### src/rtl/fifo_wr_arbiter.sv
// Round-robin arbiter for the shared write port of an async FIFO. It grants bursts, muxes the owner onto winc/wdata and applies wfull backpressure to the owner only.
// Optional: define FIFO_WR_ARB_STALL_CNT_EN to add a saturating stall_cnt output.
module fifo_wr_arbiter #(
    parameter int DATASIZE  = 8,
    parameter int NREQ      = 4,
    parameter int MAX_BURST = 8
) (
    input  logic                     wclk,
    input  logic                     wrst_n,
    input  logic [NREQ-1:0]          req_valid,
    input  logic [NREQ*DATASIZE-1:0] req_data,
    input  logic [NREQ-1:0]          req_last,
    output logic [NREQ-1:0]          req_ready,
    output logic [NREQ-1:0]          grant,
    output logic                     busy,
    output logic                     winc,
    output logic [DATASIZE-1:0]      wdata,
    input  logic                     wfull
`ifdef FIFO_WR_ARB_STALL_CNT_EN
    ,
    output logic [15:0]              stall_cnt
`endif
);

    localparam int OW = (NREQ > 1) ? $clog2(NREQ) : 1;
    localparam int CW = $clog2(MAX_BURST + 1);
    localparam logic [OW:0]   NREQ_W   = (OW + 1)'(NREQ);
    localparam logic [CW-1:0] LAST_CNT = CW'(MAX_BURST - 1);

    // Handshake: a beat moves when req_valid[owner] & req_ready[owner]; that is exactly winc.
    typedef enum logic {
        IDLE = 1'b0,
        BUSY = 1'b1
    } state_e;

    state_e          state_q, state_d;
    logic [OW-1:0]   owner_q, owner_d;
    logic [OW-1:0]   last_owner_q, last_owner_d;
    logic [NREQ-1:0] grant_q, grant_d;
    logic [CW-1:0]   beat_cnt_q, beat_cnt_d;

    logic                own_valid;
    logic                own_last;
    logic [DATASIZE-1:0] own_data;
    logic                accept;
    logic                burst_end;
    logic                sel_found;
    logic [OW-1:0]       sel_idx;
    logic [OW:0]         cand;

    // Search upward from last_owner+1, wrapping at NREQ.
    always_comb begin
        sel_found = 1'b0;
        sel_idx   = last_owner_q;
        cand      = '0;
        for (int k = 1; k <= NREQ; k++) begin
            cand = {1'b0, last_owner_q} + (OW + 1)'(k);
            if (cand >= NREQ_W) begin
                cand = cand - NREQ_W;
            end
            if (!sel_found && req_valid[cand[OW-1:0]]) begin
                sel_found = 1'b1;
                sel_idx   = cand[OW-1:0];
            end
        end
    end

    always_comb begin
        own_valid = 1'b0;
        own_last  = 1'b0;
        own_data  = '0;
        for (int i = 0; i < NREQ; i++) begin
            if (owner_q == OW'(i)) begin
                own_valid = req_valid[i];
                own_last  = req_last[i];
                own_data  = req_data[i*DATASIZE +: DATASIZE];
            end
        end
    end

    assign accept    = (state_q == BUSY) & own_valid & ~wfull;
    assign burst_end = accept & (own_last | (beat_cnt_q == LAST_CNT));

    always_ff @(posedge wclk or negedge wrst_n) begin
        if (!wrst_n) begin
            state_q      <= IDLE;
            owner_q      <= '0;
            last_owner_q <= OW'(NREQ - 1);
            grant_q      <= '0;
            beat_cnt_q   <= '0;
        end else begin
            state_q      <= state_d;
            owner_q      <= owner_d;
            last_owner_q <= last_owner_d;
            grant_q      <= grant_d;
            beat_cnt_q   <= beat_cnt_d;
        end
    end

    always_comb begin
        state_d      = state_q;
        owner_d      = owner_q;
        last_owner_d = last_owner_q;
        grant_d      = grant_q;
        beat_cnt_d   = beat_cnt_q;
        case (state_q)
            IDLE: begin
                if (sel_found) begin
                    state_d          = BUSY;
                    owner_d          = sel_idx;
                    grant_d          = '0;
                    grant_d[sel_idx] = 1'b1;
                end
            end
            BUSY: begin
                if (burst_end) begin
                    state_d      = IDLE;
                    grant_d      = '0;
                    last_owner_d = owner_q;
                    beat_cnt_d   = '0;
                end else if (accept) begin
                    beat_cnt_d = beat_cnt_q + 1'b1;
                end
            end
            default: state_d = IDLE;
        endcase
    end

    always_comb begin
        busy      = (state_q == BUSY);
        req_ready = '0;
        winc      = 1'b0;
        wdata     = '0;
        if (state_q == BUSY) begin
            req_ready[owner_q] = ~wfull;
            winc               = accept;
            wdata              = own_data;
        end
    end

    assign grant = grant_q;

`ifdef FIFO_WR_ARB_STALL_CNT_EN
    logic [15:0] stall_cnt_q;

    always_ff @(posedge wclk or negedge wrst_n) begin
        if (!wrst_n) begin
            stall_cnt_q <= '0;
        end else if ((state_q == BUSY) && own_valid && wfull && (stall_cnt_q != 16'hFFFF)) begin
            stall_cnt_q <= stall_cnt_q + 16'd1;
        end
    end

    assign stall_cnt = stall_cnt_q;
`endif

endmodule

### config.mk
export PLATFORM = asap7
export DESIGN_NAME = fifo_wr_arbiter
export DESIGN_NICKNAME = d
export VERILOG_FILES = /design/src/rtl/fifo_wr_arbiter.sv
export SDC_FILE = /design/constraint.sdc
export NUM_CORES = 1
export LEC_CHECK = 0
export ABC_AREA = 1
export CORE_MARGIN = 1
export CORE_UTILIZATION = 40
export CORNER = BC
export CTS_CLUSTER_SIZE = 14
export DETAILED_ROUTE_END_ITERATION = 7
export DONT_BUFFER_PORTS = 1
export PLACE_DENSITY = 0.57
export REMOVE_ABC_BUFFERS = 1
export SYNTH_ARGS = -nofsm -noshare
export SYNTH_HDL_FRONTEND = slang
export SYNTH_SLANG_ARGS = --single-unit
export TNS_END_PERCENT = 5
### constraint.sdc
# times in ps, capacitances in fF
create_clock -name wclk -period 227 [get_ports wclk]
set_input_delay 11.35 -clock wclk [delete_from_list [all_inputs] [get_ports wclk]]
set_output_delay 11.35 -clock wclk [all_outputs]
set_load 2 [all_outputs]
==> impl_results.md, run 1 <==
* Status: completed
* Area grow syn2layout at 11.0%
* Die H at 9.38 um
* Largest cells by area after synthesis: DFFASRHQNx1, NAND2x1, AO22x1
* Post-synth ARST share at 1.00
* Clk pwr share at 0.051
* Port Buf Inserts at 0
* Vias/cell at 6.14
* Final Power at 0.984 mW
* Worst-path fanout max at 16
* Largest net degree at the start of global routing at 17
* Syn Area/Cell at 0.125 um2
* Vias in the first global route at 1534
* Period minus WS final at 210 ps
* Switching power total at 0.542 mW
* Final-report hold violation count at 0
* Flop pwr share at 0.162
* Internal power at 0.442 mW
* Slew at the pin closest to its max-slew limit at 52.0 ps
* Avg WL per Cell at 1.71 um
* Largest area contributor in the netlist: DFFASRHQNx1
* CTS Root Cell: BUFx2
* DR vias at around 1500
* Top cells by count, synth: NAND2x1, AO22x1, INVx1, NOR2x1, OAI21x1
* Unrepaired setup endpoints after global routing: false
* Period utilization at 0.924
* Worst-path clk slew at approximately 17 ps
* Mapped Area at 21.8 um2
* Io pins at approximately 60
* DR pass1 iterations at 2
* Max VDD drop at 0.00577 V
* Max_cap viols at 0
* Clock tree buffer depth at 2
* Worst setup path category: flip-flop to flip-flop
* Fin util at 0.452
* Clock sinks at 13
* Die width at 9.38 um
* H-tree depth at 1
* Yosys warnings at 1
* Hold Path Class: input pin to flip-flop
* Num CTS Buffers at 3
* Antenna Cells at 0
* Slew Viols, Final at 0
* First-pass GRT wire length at 683 um
* Critical path required time at around 250 ps
* Die ar. at between 80 and 90 um2
* HPWL Detailed at 371 um
* Switch share at 0.551
* Drt total wl at 426 um
* Pwr dens at 40700 nW/um2
* Unique masters post-synth at 28
* Top-area cell type share of the netlist area at 0.226
* Sequential area share after synthesis at 0.226
* Number of remaining DRC errors at 0
* Initial Utilization at 0.407
* Total gr overflow at 0
* TNS Setup at 0 ps
* Share of layout cells above drive strength 1 at 0.236
* GP Congestion at 0.482
* Max-Slew Margin vs Limit at 0.838
* Count leader, synth: NAND2x1
* Most used DFF post-synth: DFFASRHQNx1
* Setup violations, final at 0
* Power share of the combinational group at 0.787
* FP Rows at 27
* Max Freq at ~4.8 GHz
* Overall Global Routing Usage at 0.0588
* Final Skew at 1.96 ps
* Initial drt markers at 24
* Routed Antenna Nets at 0
* Pleak at 12.6 nW
* Core area at approximately 54 um2
* CTS tree: built
* Worst setup EP type: flip-flop
* Insertion delay to the later sink of the worst-skew pair at between 20 and 30 ps
* Crit path DAT at 235 ps
* Startpoint types: flip-flop
* #FFs+latches synth at 13
* Syn Inst Count at about 180
* Net count, final at 239
* Post-CTS resize count at 0
==> cell type report <==
class                           count  area, um2
Tie cell                           13      0.569
Tap cell                           54       1.57
Clock buffer                        4      0.292
Sequential cell                    13       4.93
Multi-Input combinational cell    135       14.9
Timing Repair Buffer               11      0.977
Inverter                           19      0.962
Fill cell                         287       29.3
==> critical path, cell delays in order, from the launching register on <==
cell and delay (ps):
DFFASRHQNx1 43, BUFx6f 24, INVx8 11, NAND2x1 12
NAND2x1 11, NAND2x1 18, NOR2x2 15, NOR2x2 19
AOI21x1 20, NAND2x1 16, OAI21x1 10
==> timing repair <==
action | CTS | global route
endpoints found under the hold margin | 13 | 0
hold buffers | 3 | 0
setup buffers | 0 | 0
endpoints found under the setup margin | 0 | 0
==> flip-flops by register name, summed over array words and instances (netlist names) <==
signal / flops
busy: 1
beat_cnt_q: 4
owner_q: 2
last_owner_q: 2
grant: 4
==> power by group through the flow <==
stage                     Clock, mW  Sequential (mW)  Combinational (mW)
after global placement            0            0.162               0.769
after CTS                    0.0513            0.160               0.779
final                        0.0502            0.160               0.774
after detailed placement          0            0.162               0.774
after global routing         0.0535            0.161               0.807
after floorplan                   0            0.186               0.660
==> per-layer routing <==
| layer | routed length [um] | track usage | share of wire |
|---|---|---|---|
| M7 | 0 | 0 | 0 |
| M6 | 0 | 0 | 0 |
| M5 | 15 | 0.0177 | 0.035 |
| M4 | 66 | 0.0220 | 0.15 |
| M3 | 184 | 0.109 | 0.43 |
| M2 | 159 | 0.138 | 0.37 |
==> path summary, 6_finish.rpt <==
kind	start	end	slack (ps)	cells after the start
max	last_owner_q[0]	grant[1]	17	10
min	req_valid[0]	beat_cnt_q[3]	6	3
max reg2reg	last_owner_q[0]	grant[1]	17	10
min reg2reg	busy	busy	41	1
max in group asynchronous	wrst_n	last_owner_q[0]	195	3
min in group asynchronous	wrst_n	grant[0]	7	3
==> placed cells by master (no fill, tap or decap) <==
master / count
AND2x2: 2
AND2x4: 1
AND3x1: 6
AO21x1: 1
AO22x1: 16
AOI21x1: 12
BUFx2: 7
BUFx3: 7
BUFx6f: 1
DFFASRHQNx1: 13
INVx1: 16
INVx2: 2
INVx8: 1
NAND2x1: 36
NAND2x2: 7
NAND3x1: 3
NAND3x2: 1
NOR2x1: 15
NOR2x2: 3
NOR3x1: 2
OA21x2: 12
OAI21x1: 14
OR3x1: 1
TIEHIx1: 13
XNOR2x2: 1
XOR2x1: 1
XOR2x2: 1
==> through the flow <==
stage / hold slack [ps] / setup WS, ps / cell area [um2] / cells
after CTS: 4.40 / 17.0 / 24.2 / 249
after detailed placement: -10.7 / 20.4 / 23.7 / 242
final: 5.65 / 17.3 / 24.2 / 249
after floorplan: -14.4 / -21.1 / 21.3 / 180
after global routing: 6.38 / 7.79 / 24.2 / 249
after global placement: -8.97 / 23.0 / 23.7 / 242
==> kinds of logic (layout without fill, tap and decap cells) <==
kind of cell              count (synthesis)  after routing  share of synthesized area
buffers and inverters                    26             34                     0.0890
AOI/OAI and AO/OA                        55             55                      0.296
and+or+nand+nor                          77             77                      0.365
xor gates and xnor gates                  3              3                     0.0227
other                                     1             13                    0.00201
DFF                                      13             13                      0.226
(Power assumes the default switching activity.)
==> inputs of run 2 (changes only) <==
--- a/config.mk
+++ b/config.mk
@@ -13,7 +13,6 @@
 export DETAILED_ROUTE_END_ITERATION = 7
 export DONT_BUFFER_PORTS = 1
 export PLACE_DENSITY = 0.57
-export REMOVE_ABC_BUFFERS = 1
 export SYNTH_ARGS = -nofsm -noshare
 export SYNTH_HDL_FRONTEND = slang
 export SYNTH_SLANG_ARGS = --single-unit
==> run 2 against run 1 <==
Net effect: via count shrank 0.33%; sequential power about the same; routed wire length up 5.6%; fmax down 0.62%; global-route usage rose by 0.59 points; clock power grew 3%; combinational power about the same; non-clock buffer count down 1; register-to-register slack barely moved; design area shrank 0.36%; sequential cell count unchanged; largest cell class unchanged.
==> impl_results.md, run 2 (same netlist as run 1, synthesis figures left out) <==
* First-pass GRT wire length at 744 um (was 683 um)
* Worst R2R End: grant[3] (was grant[1])
* Routed Antenna Nets at 0 (unchanged)
* Number of remaining DRC errors at 0 (unchanged)
* Worst setup EP type: flip-flop (unchanged)
* Initial drt markers at 21 (was 24)
* Top Metal Used: M5 (unchanged)
* Io pins at 61 (unchanged)
* M4 routed WL at 55 um (was 66 um)
* Net count, final at 238 (was 239)
* Worst setup path category: flip-flop to flip-flop (unchanged)
* H-tree depth at 1 (unchanged)
* Pleak at 12.6 nW (about the same)
* M3 wire length at 207 um (was 184 um)
* Sequential cell area at 4.93 um2 (unchanged)
* Share of layout cells above drive strength 1 at 0.232 (was 0.236)
* Period utilization at 0.929 (was 0.924)
* Avg WL per Cell at 1.81 um (was 1.71 um)
* Largest net degree at the start of global routing at 17 (unchanged)
* Clock tree buffer depth at 2 (unchanged)
* Setup Buffers After CTS at 0 (unchanged)
* Area grow syn2layout at 10.6% (was 11.0%)
* Port Buf Inserts at 0 (unchanged)
* Vias in the first global route at 1543 (was 1534)
* CTS Root Cell: BUFx2 (unchanged)
* Unrepaired setup endpoints after global routing: false (unchanged)
* Setup violations, final at 0 (unchanged)
* Die H at 9.38 um (unchanged)
* Worst hold margin at 6.22 ps (was 5.65 ps)
* Commonest non-fill, non-tap cell in the layout: NAND2x1 (unchanged)
* Final-report hold violation count at 0 (unchanged)
* Overall Global Routing Usage at 0.0647 (was 0.0588)
* Clock sinks at 13 (unchanged)
* Core area at 53.5 um2 (unchanged)
* DR pass1 iterations at 2 (unchanged)
* Crit. Startpoint: last_owner_q[0] (unchanged)
* Drt total wl at 450 um (was 426 um)
* CTS tree: built (unchanged)
* TNS Setup at 0 ps (unchanged)
* Slew at the pin closest to its max-slew limit at 48.0 ps (was 52.0 ps)
* Insertion delay to the later sink of the worst-skew pair at 30 ps (about the same)
* Total gr overflow at 0 (unchanged)
* Hold Path Class: input pin to asynchronous set/reset pin (was input pin to flip-flop)
* GP Congestion at 0.497 (was 0.482)
* Worst-path clk slew at 17 ps (about the same)
* Final Skew at 1.73 ps (was 1.96 ps)
* Post-CTS resize count at 0 (unchanged)
* Most frequent cells in the layout: NAND2x1, INVx1, AO22x1, NOR2x1, OAI21x1 (unchanged)
* Status: completed (unchanged)
* DR vias at 1525 (was 1530)
* FP Rows at 27 (unchanged)
* Multi-input logic area at 14.9 um2 (unchanged)
* Origin of the critical flop-to-flop path: last_owner_q[0] (unchanged)
* Max_cap viols at 0 (unchanged)
* R2R depth at 10 (unchanged)
* Final Power at 0.983 mW (was 0.984 mW)
* Die ar. at 88.0 um2 (unchanged)
* Num CTS Buffers at 3 (unchanged)
* Slew Viols, Final at 0 (unchanged)
* Startpoint types: flip-flop (unchanged)
* Max-Slew Margin vs Limit at 0.850 (was 0.838)
* FF-to-FF setup slack at 16 ps (was 17 ps)
* Crit path DAT at 228 ps (was 235 ps)
* Vias/cell at 6.15 (was 6.14)
* Worst-path fanout max at 16 (unchanged)
* Max Freq at 4.74 GHz (was 4.77 GHz)
* Critical path required time at 244 ps (was 252 ps)
* Antenna Cells at 0 (unchanged)
* Fill cell count at 289 (was 287)
* DRT M2 WL at 170 um (was 159 um)
* Initial Utilization at 0.407 (unchanged)
* Die width at 9.38 um (unchanged)
* HPWL Detailed at 387 um (was 371 um)
* Period minus WS final at 211 ps (was 210 ps)
* Max VDD drop at 0.00514 V (was 0.00577 V)
* Pwr dens at 40800 nW/um2 (was 40700 nW/um2)
run 2: changes by cell type in the layout (fill, tap and decap cells not counted):
cell	delta
BUFx3	-1
run 2: worst max path at each step:
stage                     slack, ps  cells past startpoint        to
after CTS                        18                     10  grant[3]
after global routing              9                     10  grant[3]
after detailed placement         21                     10  grant[2]
after global placement           24                     10  grant[0]
after floorplan                  33                      8  grant[0]
final                            16                     10  grant[3]
run 2: layer usage:
metal,up-vias,global-route usage
M6,0,0
M3,91,0.123
M1,604,-
M4,18,0.0211
M2,812,0.151
M5,0,0.0191
M7,-,0
run 2: metrics by stage:
stage / area [um2] / worst slack [ps] / instances / util
after detailed placement: 23.6 / 20.8 / 241 / 0.441
after CTS: 24.1 / 18.0 / 248 / 0.450
final: 24.1 / 16.0 / 248 / 0.450
after global routing: 24.1 / 9.47 / 248 / 0.450
after floorplan: 22.3 / 32.7 / 187 / -
after global placement: 23.6 / 24.1 / 241 / 0.441
run 2: report_power, final:
| part | total, mW | switching, mW | leakage, nW | internal [mW] |
|---|---|---|---|---|
| combinational | 0.772 | 0.483 | 10.9 | 0.288 |
| clock | 0.0515 | 0.0280 | 0.174 | 0.0234 |
| sequential | 0.160 | 0.0336 | 1.46 | 0.126 |
| total | 0.983 | 0.545 | 12.6 | 0.438 |
run 2: critical path: stages, from the launching register on:
cell	delay [ps]
DFFASRHQNx1	44
BUFx6f	24
INVx8	12
NAND2x1	11
NAND2x2	15
NAND2x1	12
NOR2x2	12
NOR2x2	17
AOI21x1	26
NAND2x1	12
OAI21x1	7
run 2: layout make-up:
cell class | instances | area share
clock buffers | 4 | 0.0121
inverters | 19 | 0.0399
multi-input cells | 135 | 0.618
flip-flops and latches | 13 | 0.204
well taps | 54 | 0.0653
tie cells | 13 | 0.0236
repair buffers | 10 | 0.0369
run 2: timing repair:
item,in CTS,in global routing
hold buffers,3,0
setup endpoints to repair,0,0
endpoints found under the hold margin,13,0
